**src/rtl/bus_drvr_fifo_pkg.sv**
```systemverilog
// Shared bus-wide sizing: packet width, per-driver FIFO depth, driver and bus counts.
package bus_parameters;
    localparam int bits     = 16;
    localparam int fif_Size = 10;
    localparam int drvrs    = 4;
    localparam int buses    = 1;
    localparam int cnt_w    = $clog2(fif_Size + 1);

    typedef logic [$clog2(fif_Size)-1:0] ptr_t;
endpackage

```
**src/rtl/bus_drvr_fifo_if.sv**
```systemverilog
// Driver-to-bus handshake bundle; master is the agent/bus side, slave is the FIFO.
interface bus_drvr_fifo_if #(
    parameter int bits  = bus_parameters::bits,
    parameter int depth = bus_parameters::fif_Size
);
    logic                         push;
    logic [bits-1:0]              D_push;
    logic                         pop;
    logic [bits-1:0]              D_pop;
    logic                         pndng;
    logic                         full;
    logic [$clog2(depth+1)-1:0]   count;
    logic                         ovf;
    logic                         udf;
    logic [7:0]                   drops;

    modport master (
        output push, D_push, pop,
        input  D_pop, pndng, full, count, ovf, udf, drops
    );

    modport slave (
        input  push, D_push, pop,
        output D_pop, pndng, full, count, ovf, udf, drops
    );
endinterface

```
**src/rtl/bus_fifo_ptr.sv**
```systemverilog
// FIFO pointer that wraps from depth-1 back to 0, so depth need not be a power of two.
module bus_fifo_ptr #(
    parameter  int depth = 10,
    localparam int w     = $clog2(depth)
) (
    input  logic         clk,
    input  logic         reset,
    input  logic         inc,
    output logic [w-1:0] ptr
);

    always_ff @(posedge clk) begin
        if (!reset) begin
            ptr <= '0;
        end else if (inc) begin
            ptr <= (ptr == w'(depth - 1)) ? '0 : ptr + 1'b1;
        end
    end

endmodule

```
**src/rtl/bus_drvr_fifo.sv**
```systemverilog
// Show-ahead per-driver transmit FIFO with overflow/underflow pulses and saturating drop count.
module bus_drvr_fifo
    import bus_parameters::*;
#(
    parameter int bits  = bus_parameters::bits,
    parameter int depth = bus_parameters::fif_Size
) (
    input  logic              clk,
    input  logic              reset,
    bus_drvr_fifo_if.slave    bus
);

    localparam int ptr_w = $clog2(depth);
    localparam int c_w   = $clog2(depth + 1);

    logic [bits-1:0]  mem [depth];
    logic [ptr_w-1:0] wr_ptr;
    logic [ptr_w-1:0] rd_ptr;
    logic [c_w-1:0]   count_q;
    logic             ovf_q;
    logic             udf_q;
    logic [7:0]       drops_q;

    logic empty;
    logic is_full;
    logic wr_en;
    logic rd_en;
    logic drop;

    assign empty   = (count_q == '0);
    assign is_full = (count_q == c_w'(depth));
    // At full a simultaneous pop frees the head slot, so the push is still taken.
    assign wr_en   = bus.push && (!is_full || bus.pop);
    assign rd_en   = bus.pop && !empty;
    assign drop    = bus.push && is_full && !bus.pop;

    bus_fifo_ptr #(.depth(depth)) u_wr_ptr (
        .clk   (clk),
        .reset (reset),
        .inc   (wr_en),
        .ptr   (wr_ptr)
    );

    bus_fifo_ptr #(.depth(depth)) u_rd_ptr (
        .clk   (clk),
        .reset (reset),
        .inc   (rd_en),
        .ptr   (rd_ptr)
    );

    always_ff @(posedge clk) begin
        if (reset && wr_en) begin
            mem[wr_ptr] <= bus.D_push;
        end
    end

    always_ff @(posedge clk) begin
        if (!reset) begin
            count_q <= '0;
            ovf_q   <= 1'b0;
            udf_q   <= 1'b0;
            drops_q <= '0;
        end else begin
            ovf_q <= drop;
            udf_q <= bus.pop && empty;
            case ({wr_en, rd_en})
                2'b10:   count_q <= count_q + 1'b1;
                2'b01:   count_q <= count_q - 1'b1;
                default: count_q <= count_q;
            endcase
            if (drop && drops_q != 8'hFF) begin
                drops_q <= drops_q + 1'b1;
            end
        end
    end

    assign bus.pndng = !empty;
    assign bus.full  = is_full;
    assign bus.count = count_q;
    assign bus.D_pop = empty ? '0 : mem[rd_ptr];
    assign bus.ovf   = ovf_q;
    assign bus.udf   = udf_q;
    assign bus.drops = drops_q;

endmodule
```
**src/flat_wrapper.sv**
```systemverilog
// flat-port wrapper written by rule: the top's interface ports become plain ports
module bus_drvr_fifo_flat import bus_parameters::*;
#(
    parameter int bits  = bus_parameters::bits,
    parameter int depth = bus_parameters::fif_Size
)
  (clk, reset, bus_push, bus_D_push, bus_pop, bus_D_pop, bus_pndng, bus_full, bus_count, bus_ovf, bus_udf, bus_drops);
  bus_drvr_fifo_if #(.bits(bits), .depth(depth)) bus_i ();
  input  logic clk;
  input  logic reset;
  input wire logic [$bits(bus_i.push)-1:0] bus_push;
  input wire logic [$bits(bus_i.D_push)-1:0] bus_D_push;
  input wire logic [$bits(bus_i.pop)-1:0] bus_pop;
  output wire logic [$bits(bus_i.D_pop)-1:0] bus_D_pop;
  output wire logic [$bits(bus_i.pndng)-1:0] bus_pndng;
  output wire logic [$bits(bus_i.full)-1:0] bus_full;
  output wire logic [$bits(bus_i.count)-1:0] bus_count;
  output wire logic [$bits(bus_i.ovf)-1:0] bus_ovf;
  output wire logic [$bits(bus_i.udf)-1:0] bus_udf;
  output wire logic [$bits(bus_i.drops)-1:0] bus_drops;
  assign bus_i.push = bus_push;
  assign bus_i.D_push = bus_D_push;
  assign bus_i.pop = bus_pop;
  assign bus_D_pop = bus_i.D_pop;
  assign bus_pndng = bus_i.pndng;
  assign bus_full = bus_i.full;
  assign bus_count = bus_i.count;
  assign bus_ovf = bus_i.ovf;
  assign bus_udf = bus_i.udf;
  assign bus_drops = bus_i.drops;
  bus_drvr_fifo #(.bits(bits), .depth(depth)) u_core (.clk(clk), .reset(reset), .bus(bus_i));
endmodule
```
**config.mk**
```make
export PLATFORM = ihp-sg13g2
export DESIGN_NAME = bus_drvr_fifo_flat
export DESIGN_NICKNAME = d
export VERILOG_FILES = /design/src/rtl/bus_drvr_fifo_pkg.sv /design/src/rtl/bus_drvr_fifo_if.sv /design/src/rtl/bus_fifo_ptr.sv /design/src/rtl/bus_drvr_fifo.sv /design/src/flat_wrapper.sv
export SDC_FILE = /design/constraint.sdc
export NUM_CORES = 1
export LEC_CHECK = 0
export BUFFER_PORTS_ARGS = -buffer_cell sg13g2_buf_2
export CAP_MARGIN = 0
export CORE_AREA = 18 18 223 226
export CTS_CLUSTER_SIZE = 5
export DETAILED_ROUTE_END_ITERATION = 10
export DIE_AREA = 0 0 241 244
export GPL_ROUTABILITY_DRIVEN = 0
export MAX_ROUTING_LAYER = Metal4
export SLEW_MARGIN = 20
export SYNTH_ARGS = -nofsm -noshare
export SYNTH_HDL_FRONTEND = slang
export SYNTH_SLANG_ARGS = --single-unit
```
**constraint.sdc**
```tcl
create_clock -name clk -period 3.23 [get_ports clk]
set_input_delay 0.646 -clock clk [delete_from_list [all_inputs] [get_ports clk]]
set_output_delay 0.646 -clock clk [all_outputs]
set_load 0.005 [all_outputs]
```
# [After elaboration in Yosys (flattened, before gate mapping)]
# Memories as Yosys holds them, arrays and structs flattened. A register that Yosys moved wholly into a read port is not among the register bits.
# Cells that the tools add are included.
# W data, S select, Z words.
[classes] addsub=5 n_eq_ne=6 mux=8 n_reduce_logical=13
[op_table] operator="$mux W16" n=1
[op_table] operator="$mux W4" n=4
[op_table] operator="$add A4 B1 Y4 const B" n=3
[op_table] operator="$eq A4 B4 Y1 const B" n=3
[op_table] operator="$add A8 B1 Y8 const B" n=1
[op_table] operator="$ne A8 B8 Y1 const B" n=1
[op_table] operator="$pmux W4 S2" n=1
[op_table] operator="$logic_and A1 B1 Y1" n=7
[op_table] operator="$logic_not A4 Y1" n=1
[op_table] operator="$sub A4 B1 Y4 const B" n=1
[op_table] operator="$logic_not A1 Y1" n=3
[op_table] operator="$eq A2 B1 Y1 const B" n=1
[op_table] operator="$eq A2 B2 Y1 const B" n=1
[op_table] operator="$mux W1" n=2
[op_table] operator="$reduce_bool A2 Y1" n=1
[op_table] operator="$logic_or A1 B1 Y1" n=1
[word_totals] regBits=22 mem_bits_rw=160 output_inout_bits=32 wordCells=39 memories=1
[memory_table] memory="u_core.mem" words=10 word_bits=16 rd=1 rd_clocked_by_memory_dff=1 write_ports=1 line="bus_drvr_fifo.sv:16" text="logic [bits-1:0] mem [depth];"

# [Logic depth before layout (Yosys ltp)]
[depth] word_depth=7 ltp_mapped=10 mapped_depth_nobuf=5

# [By module]
# From an unflattened synthesis, not the netlist that was laid out.
[unflattened] cells_unflattened=646 hier_area_um2=16396.7
[modules_own_cells] module="bus_drvr_fifo" instances=1 cells_per_inst=602 area_each_um2=15656.5 seq_area_each_um2=8524.1
[modules_own_cells] module="bus_fifo_ptr" instances=2 cells_per_inst=22 area_each_um2=370.1 seq_area_each_um2=196.0

# [Least setup slack after synthesis]
# OpenSTA, ideal clock, no wires.
[synth_timing] path_type="reg2out" startpoint="register (tool-made name)" endpoint="output bus_D_pop[10]" arrival_time_ns=1.045 setup_slack_ns=1.539 path_stages_with_launch=6 path_buffers=2 path_cell_list="dfrbpq_1 buf_2 buf_4 mux4_1 mux4_1 and2_1"
[synth_lines] element="end: declaration" line="flat_wrapper.sv:14" text="output wire logic [$bits(bus_i.D_pop)-1:0] bus_D_pop;"

==> results.md <==
- Fin Setup TNS: 0 ns
- Worst slew pin tran: 0.670 ns
- CTS tree: built
- Result of the run: finished with violations
- Power share of the combinational group: 7.9%
- Count of port buffers added during placement: 51
- Synth-to-Final Area Change: 16.1%
- Number of hold buffers added after cts: 0
- Violated checks: fanout limit
- YS warnings: 1
- Number of clock buffers inserted by TritonCTS: 49
- Global Route Usage Sum: 8.73%
- Final setup fails: 0
- Largest net degree at the start of global routing: 17
- Total setup buffers inserted after CTS: 0
- Total buffers and inverters traversed by the critical path: 2
- Site Rows: 54
- First DRT Iteration DRCs: 191
- Fraction of power spent switching nets: 16.0%
- Die Y-Extent: 244 microns
- Cell with the biggest individual delay on the critical path: sg13g2_nand2b_1
- Gate count after technology mapping: 647
- Clock H-tree levels: 5
- Power per unit of standard cell area: 322 nW/um^2
- Tap Cells: 0
- Number of synthesized register bits: 186
- Wire length of the first global-routing pass: 41.3 mm
- Crit Path Max Fanout: 8
- Cell leakage power: 1530 nW
- Unrepaired setup endpoints after global routing: no
- Proportion of synthesized chip area in sequential cells: 55.2%
- Worst setup SP type: flop
- Switching power of the nets: 0.991 mW
- Worst Clk Skew: 0.0196 ns
- Post-DP HPWL: 19.7 mm
- Clock edge transition at the registers on the reported setup and hold paths: 0.03 ns
- Latest clock arrival within the worst-skew pair: 0.38 ns
- Final total power: 6.18 mW
- Average wire per standard cell: 28.8 microns
- WP data arrival: 1.85 ns
- X dimension of the die: 241 microns
- Total standard cell area after synthesis: 16500 sq um
- Buffer type at the clock tree root: sg13g2_buf_8
- Detailed-routing iteration count for the pre-antenna-repair pass: 4
- Total number of vias: 5306
- VDD IR max: 2.68 mV
- Number of vias per cell: 5.67
- Number of max-fanout violations in the final report: 1
- Min Clock Period, post-route: 2.50 ns
- Full die area: 58800 sq um
- Power share of the clock group: 35.6%
- Cell family with most CP delay: simple AND/OR/NAND/NOR gates
- Antenna cells: 0
- Final period util: 77.3%
- Post-synthesis average cell area: 25.5 sq um
- Delay of the slowest critical-path stage: 0.42 ns
- Critical path, cell by cell: buf_1 -> nand2b_1 -> o21ai_1 -> nor2b_1 -> buf_2
- Congestion Overflow GR: 0
- Fraction of final layout cells sized beyond drive strength 1: 11.3%
- Number of remaining DRC errors: 0
- Number of routed nets with antenna violations: 0
- Antenna violations before repair: 0
- Synth cell types: 32
- Register share of total power: 56.6%
- Path type of the worst setup path: reg -> out
- Clk buf depth: 3
- Nets@finish: 952
- Required @ worst endpoint: 2.58 ns
- Number of global-route vias before repair: 5856
- Commonest non-fill, non-tap cells in the layout: 186 x sg13g2_dfrbpq_1, 186 x sg13g2_tiehi, 162 x sg13g2_mux2_1
- Max-cap viol count: 0
- Total Routed Length: 27.0 mm
- Number of sinks driven by the clock tree: 186
- Internal power contribution: 5.18 mW
- Class of the most critical hold timing path: reg -> reg
- Area of the core region: 41700 sq um
- Final number of max-transition violations: 0
- PostCTS Resize Cnt: 0
- Endpoints failing hold: 0
- Initial Util: 39.6%
- Peak clock frequency supported by timing: 401 MHz
- I/O pin count: 52
- Kind of capture point of the worst setup path: output port
- Relative slew slack: 73.3%
- Most instantiated flip-flop cell in the synthesis netlist: sg13g2_dfrbpq_1
-- cell type report --
| class | count | area, sq um |
|---|---|---|
| Fill cell | 2351 | 22600 |
| Sequential cell | 186 | 9110 |
| Multi-Input combinational cell | 384 | 6190 |
| Clock buffer | 49 | 1500 |
| Tie cell | 186 | 1350 |
| Timing Repair Buffer | 116 | 936 |
| Inverter | 9 | 49.0 |
| Clock inverter | 6 | 32.7 |
-- tightest hold or removal path, delay by kind of cell (launching register included) --
family             cells  cell delay [ns]
DFF                    1             0.19
AOI/OAI and AO/OA      1             0.05
and+or+nand+nor        1             0.03
-- routing by layer --
metal	routed length, microns	track usage (%)
Metal5	0	-
Metal4	421	0.151
Metal3	12600	10.5
Metal2	14000	15.1
-- kinds of logic after synthesis --
logic type / after synthesis / share of synthesized area, %
other: 1 / 0.0439
buffers and inverters: 76 / 7.31
and+or+nand+nor: 126 / 7.15
AOI/OAI and AO/OA: 52 / 2.91
DFF: 186 / 55.2
muxes: 204 / 27.3
xor gates and xnor gates: 2 / 0.176
-- registers in the layout (all words and copies together), names as in the netlist, named ones only --
register             flops
u_core.bus.count         4
u_core.bus.drops         8
u_core.bus.ovf           1
u_core.bus.udf           1
u_core.mem             160
u_core.u_rd_ptr.ptr      4
u_core.u_wr_ptr.ptr      4
-- worst paths after layout --
kind | slack (ns) | to | startpoint | cells past startpoint
worst min register to register | 0.31 | u_core.bus.drops[7] | u_core.bus.drops[7] | 2
worst max register to register | 1.19 | u_core.mem[5][9] | u_core.bus.count[0] | 7
worst min-delay path | 0.31 | u_core.bus.drops[7] | u_core.bus.drops[7] | 2
worst max-delay path | 0.73 | bus_D_pop[1] | flop | 5
-- per-stage QoR --
stage / cells / worst slack [ns] / util (%) / cell area [sq um] / hold WS, ns
2_1_floorplan: 832 / 1.54 / - / 17900 / 0.288
3_3_place_gp: 881 / 1.02 / 42.3 / 17600 / 0.300
3_5_place_dp: 881 / 0.991 / 42.3 / 17600 / 0.304
4_1_cts: 936 / 0.705 / 45.9 / 19200 / 0.313
5_1_grt: 936 / 0.586 / 45.9 / 19200 / 0.324
6_report: 936 / 0.733 / 45.9 / 19200 / 0.310
-- synthesized netlist by cell type, types with 3 or more instances --
cell type        instances  area share, %
sg13g2_a21oi_1          21            1.2
sg13g2_and2_1           18           0.99
sg13g2_buf_1            21           0.92
sg13g2_buf_16           10            2.7
sg13g2_buf_2            16           0.88
sg13g2_buf_4             7           0.61
sg13g2_buf_8            13            1.9
sg13g2_dfrbpq_1        186             55
sg13g2_inv_1             9           0.30
sg13g2_mux2_1          162             18
sg13g2_mux4_1           40            9.2
sg13g2_nand2_1           8           0.35
sg13g2_nand2b_1         20            1.1
sg13g2_nand3_1           6           0.33
sg13g2_nand3b_1          3           0.23
sg13g2_nand4_1          14           0.92
sg13g2_nor2_1           21           0.92
sg13g2_nor2b_1          15           0.82
sg13g2_nor3_1            9           0.49
sg13g2_nor4_1            4           0.26
sg13g2_o21ai_1          29            1.6
-- power groups by stage --
stage               registers (mW)  logic (mW)  clock network [mW]
detailed placement            3.52       0.488                   0
finish                        3.49       0.486                2.20
floorplan                     3.49       0.403                   0
global placement              3.52       0.482                   0
global route                  3.51       0.536                2.33
CTS                           3.50       0.490                2.23
No activity file was read; power rests on OpenSTA's default activity.
